$ cat src/rtl/control_sequencer.sv
// control_sequencer: multi-cycle fetch / execute / memory control FSM.
// Fetches over a req/ack instruction port, decodes IR[n-1:n-5], sequences the data-memory
// handshake for LW/SW and commits each instruction with a one-cycle pc_en strobe.
// Requests and datapath controls are decoded from the registered state and IR, so they
// clear together with the asynchronous reset. They also follow the live ack/zero inputs
// in the cycle those inputs arrive. Status outputs (halted, trap, trap_cause, retired)
// are registered.
module control_sequencer #(
    parameter int unsigned n       = 32,
    parameter int unsigned CW      = 16,
    parameter int unsigned TIMEOUT = 255,
    parameter logic [3:0]  ALU_ADD = 4'h2,
    parameter logic [3:0]  ALU_SUB = 4'h6
) (
    input  logic          clk,
    input  logic          reset,
    input  logic          run,
    output logic          imem_req,
    input  logic          imem_ack,
    input  logic [n-1:0]  imem_rdata,
    output logic          dmem_req,
    input  logic          dmem_ack,
    input  logic          zero,
    output logic [n-1:0]  instruction,
    output logic          regDst,
    output logic          regWrite,
    output logic          branch,
    output logic          memWrite,
    output logic          memToReg,
    output logic          jump,
    output logic          jalSelect,
    output logic          jalSelect2,
    output logic          jrSelect,
    output logic          aluSrc,
    output logic          branchMuxSelect,
    output logic [3:0]    aluControl,
    output logic          pc_en,
    output logic          halted,
    output logic          trap,
    output logic [1:0]    trap_cause,
    output logic [CW-1:0] retired
);

    localparam int unsigned WW = (TIMEOUT < 2) ? 1 : $clog2(TIMEOUT);
    localparam logic [WW-1:0] W_LAST = WW'(TIMEOUT - 1);
    localparam bit TO_EN = (TIMEOUT != 0);

    typedef enum logic [2:0] {
        S_IDLE,
        S_FETCH,
        S_EXEC,
        S_MEM,
        S_HALT,
        S_TRAP
    } state_t;

    state_t        r_state;
    logic [n-1:0]  r_ir;
    logic [WW-1:0] r_wait;
    logic [CW-1:0] r_retired;
    logic          r_halted;
    logic          r_trap;
    logic [1:0]    r_cause;

    logic [4:0] w_op;
    logic       w_regDst, w_regWrite, w_branch, w_memWrite, w_memToReg, w_jump;
    logic       w_jalSelect, w_jalSelect2, w_jrSelect, w_aluSrc;
    logic [3:0] w_alu;
    logic       w_legal, w_is_mem, w_is_halt;
    logic       w_active;

    assign w_op = r_ir[n-1 -: 5];

    // Opcode decode of the latched instruction register.
    always_comb begin
        w_regDst     = 1'b0;
        w_regWrite   = 1'b0;
        w_branch     = 1'b0;
        w_memWrite   = 1'b0;
        w_memToReg   = 1'b0;
        w_jump       = 1'b0;
        w_jalSelect  = 1'b0;
        w_jalSelect2 = 1'b0;
        w_jrSelect   = 1'b0;
        w_aluSrc     = 1'b0;
        w_alu        = ALU_ADD;
        w_legal      = 1'b1;
        w_is_mem     = 1'b0;
        w_is_halt    = 1'b0;
        case (w_op)
            5'h00: begin w_regDst = 1'b1; w_regWrite = 1'b1; w_alu = r_ir[3:0]; end
            5'h01: begin w_aluSrc = 1'b1; w_regWrite = 1'b1; end
            5'h02: begin w_aluSrc = 1'b1; w_memToReg = 1'b1; w_regWrite = 1'b1; w_is_mem = 1'b1; end
            5'h03: begin w_aluSrc = 1'b1; w_memWrite = 1'b1; w_is_mem = 1'b1; end
            5'h04: begin w_branch = 1'b1; w_alu = ALU_SUB; end
            5'h05: w_jump = 1'b1;
            5'h06: begin w_jump = 1'b1; w_regWrite = 1'b1; w_jalSelect = 1'b1; w_jalSelect2 = 1'b1; end
            5'h07: w_jrSelect = 1'b1;
            5'h1F: w_is_halt = 1'b1;
            default: w_legal = 1'b0;
        endcase
    end

    assign w_active = (r_state == S_EXEC) || (r_state == S_MEM);

    // Drive requests and datapath controls from state; commit strobes in EXEC or MEM-ack cycle.
    always_comb begin
        imem_req        = (r_state == S_FETCH);
        dmem_req        = (r_state == S_MEM);
        regDst          = w_active & w_regDst;
        branch          = w_active & w_branch;
        memWrite        = w_active & w_memWrite;
        memToReg        = w_active & w_memToReg;
        jump            = w_active & w_jump;
        jalSelect       = w_active & w_jalSelect;
        jalSelect2      = w_active & w_jalSelect2;
        jrSelect        = w_active & w_jrSelect;
        aluSrc          = w_active & w_aluSrc;
        branchMuxSelect = w_active & w_branch & zero;
        aluControl      = w_active ? w_alu : 4'h0;
        regWrite        = 1'b0;
        pc_en           = 1'b0;
        if (r_state == S_EXEC) begin
            regWrite = w_regWrite & ~w_is_mem;
            pc_en    = w_legal & ~w_is_mem & ~w_is_halt;
        end else if (r_state == S_MEM) begin
            regWrite = w_regWrite & dmem_ack;
            pc_en    = dmem_ack;
        end
    end

    assign instruction = r_ir;
    assign retired     = r_retired;
    assign halted      = r_halted;
    assign trap        = r_trap;
    assign trap_cause  = r_cause;

    // Sequencer state, IR, wait counter, retire counter and sticky status flags.
    always_ff @(posedge clk or negedge reset) begin
        if (!reset) begin
            r_state   <= S_IDLE;
            r_ir      <= '0;
            r_wait    <= '0;
            r_retired <= '0;
            r_halted  <= 1'b0;
            r_trap    <= 1'b0;
            r_cause   <= 2'b00;
        end else begin
            unique case (r_state)
                S_IDLE: begin
                    if (run) begin
                        r_state <= S_FETCH;
                        r_wait  <= '0;
                    end
                end
                S_FETCH: begin
                    if (imem_ack) begin
                        r_ir    <= imem_rdata;
                        r_state <= S_EXEC;
                    end else if (TO_EN && (r_wait == W_LAST)) begin
                        r_state <= S_TRAP;
                        r_trap  <= 1'b1;
                        r_cause <= 2'b10;
                    end else begin
                        r_wait <= r_wait + WW'(1);
                    end
                end
                S_EXEC: begin
                    r_wait <= '0;
                    if (!w_legal) begin
                        r_state <= S_TRAP;
                        r_trap  <= 1'b1;
                        r_cause <= 2'b01;
                    end else if (w_is_halt) begin
                        r_state  <= S_HALT;
                        r_halted <= 1'b1;
                    end else if (w_is_mem) begin
                        r_state <= S_MEM;
                    end else begin
                        r_retired <= r_retired + CW'(1);
                        r_state   <= S_FETCH;
                    end
                end
                S_MEM: begin
                    if (dmem_ack) begin
                        r_retired <= r_retired + CW'(1);
                        r_state   <= S_FETCH;
                        r_wait    <= '0;
                    end else if (TO_EN && (r_wait == W_LAST)) begin
                        r_state <= S_TRAP;
                        r_trap  <= 1'b1;
                        r_cause <= 2'b11;
                    end else begin
                        r_wait <= r_wait + WW'(1);
                    end
                end
                S_HALT: r_state <= S_HALT;
                S_TRAP: r_state <= S_TRAP;
                default: r_state <= S_IDLE;
            endcase
        end
    end

endmodule

$ cat config.mk
export PLATFORM = asap7
export DESIGN_NAME = control_sequencer
export DESIGN_NICKNAME = d
export VERILOG_FILES = /design/src/rtl/control_sequencer.sv
export SDC_FILE = /design/constraint.sdc
export NUM_CORES = 1
export LEC_CHECK = 0
export BUFFER_PORTS_ARGS = -buffer_cell BUFx2_ASAP7_75t_R
export CAP_MARGIN = 20
export CORE_MARGIN = 2
export CORE_UTILIZATION = 29
export CORNER = TC
export CTS_CLUSTER_SIZE = 8
export DETAILED_ROUTE_END_ITERATION = 7
export PLACE_DENSITY = 0.53
export SLEW_MARGIN = 10
export SYNTH_ARGS = -nofsm -noshare
export SYNTH_HDL_FRONTEND = slang
export SYNTH_SLANG_ARGS = --single-unit
export TNS_END_PERCENT = 5
$ cat constraint.sdc
# times in ps, capacitances in fF
create_clock -name clk -period 730 [get_ports clk]
set_input_delay 73 -clock clk [delete_from_list [all_inputs] [get_ports clk]]
set_output_delay 73 -clock clk [all_outputs]
set_load 5 [all_outputs]
==> flow_metrics.py, run 1 <==
metrics = {
    "pwr": {
        "p_per_area_nw_per_um2": 2560,
        "cellLeakagePower_nw": 53.9,
        "switchingPower_uw": 42.1,
        "pwr-share-seq_pct": 40.0,
        "internal_power_uw": 116,
        "worst_ir_drop_vdd_mv": 1.05,
        "power_frac_comb_pct": 5.4,
        "clkPwrFrac_pct": 54.7,
        "sw_frac_of_total_pct": 26.6,
    },
    "yosys": {
        "syn_area_um2": 47.7,
        "synth_top_area_share_pct": 50.1,
        "synth_area_leader_cell": "DFFASRHQNx1",
        "postSynthCellCount": 334,
        "synth.distinct_cells": 31,
        "ys_ff_latch": 63,
        "synth_warnings": 1,
        "ys_seq_area_share_pct": 50.1,
        "post_synth.cell_area_avg_um2": 0.143,
        "synthTopCellsByArea": "DFFASRHQNx1, AND2x2, AO21x1",
    },
    "clocking": {
        "clockBufferDepth": 2,
        "cts_made_buffers": 9,
        "h-tree-depth": 3,
        "cts_setup_buffers": 0,
        "cts_tree": "built",
        "cts_resized": 0,
        "path_clk_slew_ps": 23,
        "holdBufCountCts": 0,
        "worstSkewPairLatency_ps": 63,
        "clock-sinks": 63,
        "root_buffer": "BUFx4",
    },
    "global_route": {
        "grt_pass1_wl_um": 1780,
        "grt_pass1_vias": 3284,
        "grt_max_degree": 64,
        "grt_remaining_overflow": 0,
        "grt.total_usage_pct": 5.01,
    },
    "run_status": {
        "outcome": "finished clean",
    },
    "floorplanning": {
        "io_pins": 108,
        "chipHeight_um": 16.8,
        "die_x_um": 16.8,
        "core_um2": 158,
        "rows": 46,
        "initial_core_util_pct": 30.1,
        "die_area_um2": 283,
    },
    "min_path": {
        "hp-class": "in2reg",
    },
    "setup_path": {
        "critPathRequiredTime_ps": 657,
        "slowest_delay_ps": 98,
        "path_buf_inv": 2,
        "start_kind": "flip-flop",
        "cp.arrival_ps": 345,
        "crit_family": "simple AND/OR/NAND/NOR gates",
        "criticalPathCategory": "reg2out",
        "cp-end-kind": "output port",
        "cpMaxStageDelayCell": "DFFASRHQNx1",
        "cp_cell_sequence": "INVx1 -> NAND2x1 -> OR3x1 -> NOR2x1 -> AND2x2 -> BUFx2",
        "cp_max_fo": 11,
    },
    "timing": {
        "worst-slew-pin-transition_ps": 227,
        "finalMaxSlewViolations": 0,
        "finalHoldViolCount": 0,
        "fmax_mhz": 2390,
        "timing.final.crit_share_pct": 57.3,
        "layout_setup_ws_ps": 312,
        "skew_ps": 4.56,
        "rsz0062_at_grt": "no",
        "setup_tns_ps": 0,
        "setup_violations": 0,
        "relSlewSlack_pct": 28.9,
        "period_minus_slack_ps": 418,
    },
    "drt": {
        "via_per_inst": 5.75,
        "drt_first_iter_violations": 77,
        "finalWirelength_um": 1150,
        "vias": 3444,
        "first_pass_iters": 3,
        "drc": 0,
        "post_drt_wl_per_cell_um": 1.91,
        "ant_nets": 0,
    },
    "placement": {
        "dpl.hpwl_um": 880,
        "portBuffers": 107,
        "place_congestion": 0.562,
        "post-place-ws_ps": 356,
    },
    "job": {
        "maxCapViolations": 0,
    },
    "layout": {
        "final_util_pct": 39.1,
        "antenna_cells": 0,
        "syn_to_final_growth_pct": 29.7,
        "final_nets": 540,
        "drive_gt1_share_pct": 37.9,
    },
}
power groups by stage:
stage          Clock, mW  Sequential [mW]  Combinational (mW)
6_report          0.0865           0.0632             0.00847
5_1_grt           0.0924           0.0631             0.00917
4_1_cts           0.0890           0.0632             0.00849
3_5_place_dp           0           0.0652             0.00847
3_3_place_gp           0           0.0652             0.00846
2_1_floorplan          0           0.0652             0.00274
final timing paths:
path / depth (start not counted) / end / slack, ps / from
worst max-delay path: 6 / branchMuxSelect / 312 / r_state[1]
worst min-delay path: 2 / instruction[27] / 28 / imem_rdata[27]
worst max register to register: 5 / trap_cause[0] / 353 / r_state[2]
worst min register to register: 1 / halted / 55 / halted
max in group asynchronous: 2 / retired[13] / 624 / reset
min in group asynchronous: 2 / instruction[9] / 53 / reset
metrics by stage:
step | std cells | total power, mW | instance area (µm²) | hold WS (ps)
after floorplan | 396 | 0.0679 | 50.4 | 51.8
after global placement | 583 | 0.0737 | 59.8 | 55.9
after detailed placement | 583 | 0.0737 | 59.8 | 56.0
after CTS | 599 | 0.161 | 61.9 | 25.8
after global routing | 599 | 0.165 | 61.9 | 22.2
final | 599 | 0.158 | 61.9 | 28.3
cells by family (layout without fill, tap and decap cells):
group                  count (synthesis)  after routing  synth area share (%)
AO/OA/AOI/OAI                         54             54                  11.3
XOR/XNOR                              17             17                  6.02
buffers and inverters                 76            187                  8.28
flip-flops                            63             63                  50.1
other                                  1             63                0.0917
AND/OR/NAND/NOR                      123            123                  24.2
flip-flops by register name (all words and copies together), names as in the netlist:
signal       cells
r_state          3
r_wait           8
instruction     32
trap_cause       2
halted           1
trap             1
retired         16
layout by cell type, fill, tap and decap left out, types with 7 or more instances in the layout:
cell	instances
OR5x1	7
XNOR2x1	10
AND3x1	18
TIEHIx1	63
BUFx4	9
AND2x2	46
BUFx2	107
NAND2x1	12
INVx1	62
DFFASRHQNx1	63
OR4x1	13
AO21x1	38
OR3x1	11
cells in the mapped netlist:
cell	count
OR4x1	13
XNOR2x1	10
INVx4	1
NAND3x1	1
INVx1	62
AND3x1	18
OR3x2	2
TIEHIx1	1
AND4x1	4
OAI21x1	5
NOR3x1	3
AND2x2	46
OA211x2	1
XNOR2x2	4
OR2x2	2
XOR2x2	3
BUFx3	1
BUFx6f	2
OA21x2	6
AO31x2	2
DFFASRHQNx1	63
OR3x1	11
BUFx2	9
AO221x1	1
NAND2x1	12
OR5x1	7
AO21x1	38
OR4x2	1
AO22x1	1
NOR2x1	3
BUFx4f	1
cell type report:
type / count / area [µm²]
clock buffer: 15 / 1.97
clock inverter: 1 / 0.0875
fill: 830 / 96.4
inverter: 63 / 2.80
multi-input combinational: 194 / 19.8
sequential: 63 / 23.9
tap: 92 / 2.68
tie: 63 / 2.76
timing repair buffer: 108 / 7.89
per-layer routing:
metal	wire length, µm	part of all wire (%)	vias to the layer above	track usage (%)
M3	480	42	194	8.64
M5	45	3.9	2	1.64
M7	0	0	-	0
M1	-	-	1338	-
M6	0	0	0	0
M4	175	15	53	4.48
M2	443	39	1857	10.1
Note: power is estimated with default switching activity, not from simulation.
==> run 2, diff against run 1 <==
--- a/config.mk
+++ b/config.mk
@@ -5,6 +5,7 @@
 export SDC_FILE = /design/constraint.sdc
 export NUM_CORES = 1
 export LEC_CHECK = 0
+export ABC_AREA = 1
 export BUFFER_PORTS_ARGS = -buffer_cell BUFx2_ASAP7_75t_R
 export CAP_MARGIN = 20
 export CORE_MARGIN = 2
@@ -12,7 +13,7 @@
 export CORNER = TC
 export CTS_CLUSTER_SIZE = 8
 export DETAILED_ROUTE_END_ITERATION = 7
-export PLACE_DENSITY = 0.53
+export PLACE_DENSITY = 0.54
 export SLEW_MARGIN = 10
 export SYNTH_ARGS = -nofsm -noshare
 export SYNTH_HDL_FRONTEND = slang
==> constraint.sdc (replaced) <==
# times in ps, capacitances in fF
create_clock -name clk -period 366 [get_ports clk]
set_input_delay 36.6 -clock clk [delete_from_list [all_inputs] [get_ports clk]]
set_output_delay 36.6 -clock clk [all_outputs]
set_load 5 [all_outputs]
==> flow_metrics.py, run 2 <==
metrics = {
    "timing": {
        "period_minus_slack_ps": 352,
        "fmax_mhz": 2840,
        "layout_setup_ws_ps": 14.5,
        "relSlewSlack_pct": 53.1,
        "setup_violations": 0,
        "finalMaxSlewViolations": 0,
        "worst-slew-pin-transition_ps": 150,
        "skew_ps": 4.17,
        "finalHoldViolCount": 0,
        "setup_tns_ps": 0,
        "rsz0062_at_grt": "no",
        "timing.final.crit_share_pct": 96.1,
    },
    "drt": {
        "first_pass_iters": 4,
        "dr_wl_m3_um": 613,
        "vias": 4114,
        "finalWirelength_um": 1320,
        "post_drt_wl_per_cell_um": 1.91,
        "wl_m4_um": 159,
        "top_layer_used": "M5",
        "drc": 0,
        "wl_m2_um": 463,
        "ant_nets": 0,
        "via_per_inst": 5.98,
        "drt_first_iter_violations": 56,
    },
    "setup_path": {
        "cp_max_fo": 7,
        "slowest_delay_ps": 76,
        "cp_cell_sequence": "NAND2x2 -> NOR2x2 -> NAND2x2 -> NAND2x2 -> NAND2x2 -> AND3x1 -> BUFx2",
        "cp_num_cells": 7,
        "crit_family": "simple AND/OR/NAND/NOR gates",
        "regToRegStartpoint": "instruction[30]",
        "path_common_cell": "NAND2x2",
        "criticalPathCategory": "reg2out",
        "reg2reg_slack_ps": 44,
        "path_buf_inv": 1,
        "cpMaxStageDelayCell": "DFFASRHQNx1",
        "critPathRequiredTime_ps": 329,
        "reg2reg_depth": 8,
        "start_kind": "flip-flop",
        "r2r_end": "retired[0]",
        "cp-end-kind": "output port",
        "cp.arrival_ps": 315,
    },
    "yosys": {
        "synth_area_leader_cell": "DFFASRHQNx1",
        "synthArstFlopShare_pct": 100,
        "synth-xor-area-share_pct": 3.71,
        "synth_adder_area_share_pct": 0,
        "post_synth.cell_area_avg_um2": 0.138,
        "synth_common_cells": "INVx1, DFFASRHQNx1, AND3x1",
        "synth_top_area_share_pct": 42.5,
        "synthTopCellsByArea": "DFFASRHQNx1, AND3x1, AO21x1",
        "synth-compound-area-share_pct": 15.7,
        "synthFlopType": "DFFASRHQNx1",
        "post-synth-top-count-cell": "INVx1",
        "synth_comb_area_leader": "simple AND/OR/NAND/NOR gates",
        "syn_area_um2": 56.2,
        "postSynthCellCount": 408,
        "ys_seq_area_share_pct": 42.5,
        "synth_warnings": 1,
        "ys_ff_latch": 63,
        "synth.distinct_cells": 35,
        "synthSimpleGateAreaFrac_pct": 28.0,
    },
    "global_route": {
        "grt.total_usage_pct": 5.04,
        "grt_max_degree": 64,
        "grt_pass1_wl_um": 2040,
        "grt_remaining_overflow": 0,
        "grt_pass1_vias": 3833,
    },
    "layout": {
        "syn_to_final_growth_pct": 25.2,
        "mostFrequentLayoutCell": "BUFx2",
        "final_util_pct": 37.7,
        "layout_common_cells": "BUFx2, INVx1, DFFASRHQNx1, TIEHIx1, AND3x1",
        "largest_register_ffs": 32,
        "final_nets": 621,
        "antenna_cells": 0,
        "drive_gt1_share_pct": 33.7,
    },
    "min_path": {
        "hp-class": "in2async",
    },
    "job": {
        "maxCapViolations": 0,
    },
    "floorplanning": {
        "io_pins": 108,
        "die_area_um2": 321,
        "chipHeight_um": 17.9,
        "die_x_um": 17.9,
        "core_um2": 187,
        "rows": 50,
        "initial_core_util_pct": 30.1,
    },
    "clocking": {
        "clockBufferDepth": 2,
        "worstSkewPairLatency_ps": 63,
        "cts_resized": 0,
        "h-tree-depth": 3,
        "cts_tree": "built",
        "path_clk_slew_ps": 21,
        "cts_made_buffers": 9,
        "clock-sinks": 63,
        "root_buffer": "BUFx4",
    },
    "placement": {
        "dpl.hpwl_um": 1020,
        "place_congestion": 0.557,
        "portBuffers": 107,
        "post-place-ws_ps": 48.6,
    },
    "pwr": {
        "worst_ir_drop_vdd_mv": 3.41,
        "cellLeakagePower_nw": 50.7,
        "report.power.total_mw": 1.09,
        "p_per_area_nw_per_um2": 15500,
    },
    "run_status": {
        "outcome": "finished clean",
    },
}
run 2: cell types whose count changed in the layout (fill, tap and decap cells not counted), moves of 13 or more:
| cell | previous run | this run |
|---|---|---|
| AND2x2 | 46 | 6 |
| AND3x1 | 18 | 47 |
| NAND2x1 | 12 | 34 |
| OAI21x1 | 5 | 26 |
| NAND2x2 | 0 | 19 |
| NOR2x1 | 3 | 21 |
| OR4x1 | 13 | 0 |
run 2: cell type report:
cell class                 count  area, µm²
multi-input combinational    247       26.6
tie                           63       2.76
clock inverter                 3      0.233
timing repair buffer         119       9.00
fill                         909        116
sequential                    63       23.9
tap                          100       2.92
inverter                      80       3.76
clock buffer                  13       1.21
run 2: worst max-delay path by stage:
| stage | startpoint | to | slack [ps] |
|---|---|---|---|
| final | instruction[30] | regWrite | 14 |
| after global routing | r_state[2] | aluControl[2] | 0.7 |
| after detailed placement | instruction[30] | retired[0] | 49 |
| after global placement | instruction[30] | retired[0] | 52 |
| after floorplan | instruction[30] | pc_en | 72 |
| after CTS | instruction[30] | regWrite | 11 |
run 2: routing by layer:
layer	track usage, %	up-vias
M1	-	1571
M6	0	0
M5	2.54	0
M4	3.32	73
M3	9.31	229
M2	9.77	2241
M7	0	-
run 2: power breakdown:
part,internal (mW),total [mW],switching [mW]
Clock,0.0581,0.132,0.0739
Combinational,0.219,0.643,0.424
Sequential,0.267,0.314,0.0474
Total,0.543,1.09,0.545
run 2: through the flow:
stage	instances	instance area [µm²]	hold WS, ps
floorplan	470	58.9	15.4
detailed placement	664	68.3	56.7
global placement	664	68.3	56.2
global route	688	70.4	0.123
CTS	683	70.0	1.55
finish	688	70.4	4.69
run 2: tightest hold or removal path: stages:
cell	delay [ps]
BUFx2	13
BUFx2	16
BUFx6f	34
run 2: cell families (layout without fill, tap and decap cells):
| kind of cell | count (synthesis) | count (layout) |
|---|---|---|
| buf+inv | 97 | 215 |
| flops | 63 | 63 |
| compound gates | 84 | 84 |
| xor+xnor | 13 | 13 |
| other cells | 1 | 63 |
| simple gates | 150 | 150 |
run 2: repair_timing:
item,4_1_cts,5_1_grt
hold endpoints to repair,22,5
hold buffers,1,5
setup endpoints to repair,7,0
setup buffers,2,0
==> run 3, diff against run 2 <==
--- a/config.mk
+++ b/config.mk
@@ -13,6 +13,7 @@
 export CORNER = TC
 export CTS_CLUSTER_SIZE = 8
 export DETAILED_ROUTE_END_ITERATION = 7
+export GPL_TIMING_DRIVEN = 0
 export PLACE_DENSITY = 0.54
 export SLEW_MARGIN = 10
 export SYNTH_ARGS = -nofsm -noshare
==> flow_metrics.py, run 3 (same netlist as run 2, synthesis figures left out) <==
metrics = {
    "setup_path": {
        "slowest_delay_ps": 60,
        "cp_max_fo": 8,
        "cp.arrival_ps": 305,
        "reg2reg_slack_ps": 60,
        "path_buf_inv": 3,
        "criticalPathCategory": "reg2out",
        "critPathRequiredTime_ps": 329,
        "crit_family": "simple AND/OR/NAND/NOR gates",
        "cpMaxStageDelayCell": "DFFASRHQNx1",
        "cp_cell_sequence": "BUFx6f -> INVx3 -> NOR2x2 -> AND3x2 -> AND2x2 -> AO21x1 -> BUFx2",
        "cp-end-kind": "output port",
        "start_kind": "flip-flop",
    },
    "global_route": {
        "grt.total_usage_pct": 5.21,
        "grt_remaining_overflow": 0,
        "grt_max_degree": 20,
        "grt_pass1_wl_um": 2120,
        "grt_pass1_vias": 4049,
    },
    "drt": {
        "vias": 4137,
        "finalWirelength_um": 1340,
        "via_per_inst": 5.84,
        "wl_m2_um": 530,
        "post_drt_wl_per_cell_um": 1.89,
        "top_layer_used": "M5",
        "wl_m4_um": 122,
        "ant_nets": 0,
        "first_pass_iters": 4,
        "drt_first_iter_violations": 96,
        "dr_wl_m3_um": 606,
        "drc": 0,
    },
    "job": {
        "maxCapViolations": 0,
    },
    "pwr": {
        "cellLeakagePower_nw": 54.8,
        "report.power.total_mw": 1.14,
        "p_per_area_nw_per_um2": 15700,
        "worst_ir_drop_vdd_mv": 3.75,
    },
    "clocking": {
        "clock-sinks": 63,
        "cts_made_buffers": 9,
        "cts_tree": "built",
        "clockBufferDepth": 2,
        "h-tree-depth": 3,
        "worstSkewPairLatency_ps": 63,
        "path_clk_slew_ps": 22,
        "root_buffer": "BUFx4",
    },
    "layout": {
        "antenna_cells": 0,
        "final_cells": 708,
        "final_util_pct": 39.1,
        "final_nets": 641,
        "multi_input_area_um2": 26.7,
        "drive_gt1_share_pct": 36.2,
        "seqCellArea_um2": 23.9,
        "mostFrequentLayoutCell": "BUFx2",
        "largest_register_ffs": 32,
        "nFillCells": 973,
        "layout_common_cells": "BUFx2, INVx1, DFFASRHQNx1, TIEHIx1, AND3x1",
        "syn_to_final_growth_pct": 29.8,
    },
    "timing": {
        "worst-slew-pin-transition_ps": 89.6,
        "skew_ps": 4.33,
        "relSlewSlack_pct": 72.0,
        "finalHoldViolCount": 0,
        "hold_ws_ps": 4.08,
        "timing.final.crit_share_pct": 93.2,
        "setup_violations": 0,
        "setup_tns_ps": 0,
        "rsz0062_at_grt": "no",
        "finalMaxSlewViolations": 0,
        "period_minus_slack_ps": 341,
        "fmax_mhz": 2930,
    },
    "floorplanning": {
        "die_x_um": 17.9,
        "die_area_um2": 321,
        "initial_core_util_pct": 30.1,
        "rows": 50,
        "chipHeight_um": 17.9,
        "io_pins": 108,
        "core_um2": 187,
    },
    "run_status": {
        "outcome": "finished clean",
    },
    "placement": {
        "dpl.hpwl_um": 1070,
        "dp.cells": 679,
        "portBuffers": 106,
        "place_congestion": 0.557,
    },
    "min_path": {
        "hp-class": "in2reg",
    },
}
## run 3: changes by cell type in the layout (fill, tap and decap cells not counted), moves of 2 or more
| cell | change |
|---|---|
| BUFx3 | +5 |
| BUFx4f | +2 |
| BUFx6f | -3 |
| BUFx12f | +3 |
| BUFx12 | +2 |
| BUFx2 | +10 |
## run 3: tightest hold or removal path, cell delays in order
cell and delay [ps]:
BUFx2 15, AND3x1 15, AO21x1 17
## run 3: stage by stage
| stage | setup WS [ps] | area (µm²) |
|---|---|---|
| global placement | 38.0 | 69.6 |
| detailed placement | 37.2 | 70.3 |
| floorplan | 71.8 | 58.9 |
| CTS | 3.47 | 72.4 |
| global route | 7.56 | 73.0 |
| finish | 24.7 | 73.0 |
## run 3: area by class of cell
cell class / instances / area share (%)
buffer: 16 / 2.40
tap: 100 / 4.00
clock buffer: 14 / 2.08
tie: 63 / 3.78
timing repair buffer: 123 / 13.1
clock inverter: 2 / 0.220
inverter: 80 / 5.15
multi-input combinational: 247 / 36.6
sequential: 63 / 32.7
## run 3: report_power, final
group	internal [mW]	switching, mW	total [mW]
registers	0.266	0.0403	0.307
logic	0.246	0.440	0.686
clock network	0.0748	0.0751	0.150
total	0.587	0.555	1.14
## run 3: repair_timing
action | CTS | global route
pin swaps | 2 | 0
gates resized for setup | 1 | 1
setup buffers | 4 | 0
hold buffers | 3 | 7
endpoints found under the hold margin | 11 | 7
setup endpoints to repair | 2 | 1
## run 3: worst paths after layout
path	start	cells past startpoint	endpoint
max reg2reg	r_state[1]	10	retired[9]
min	imem_rdata[20]	3	instruction[20]
max	r_state[2]	7	aluControl[2]
min in group asynchronous	reset	4	instruction[24]
max in group asynchronous	reset	5	retired[12]
min reg2reg	trap	1	trap
## run 3: per-layer routing
metal / track usage (%) / vias to the layer above
M5: 2.70 / 0
M7: 0 / -
M3: 9.33 / 206
M2: 11.1 / 2245
M6: 0 / 0
M4: 2.58 / 75
M1: - / 1611
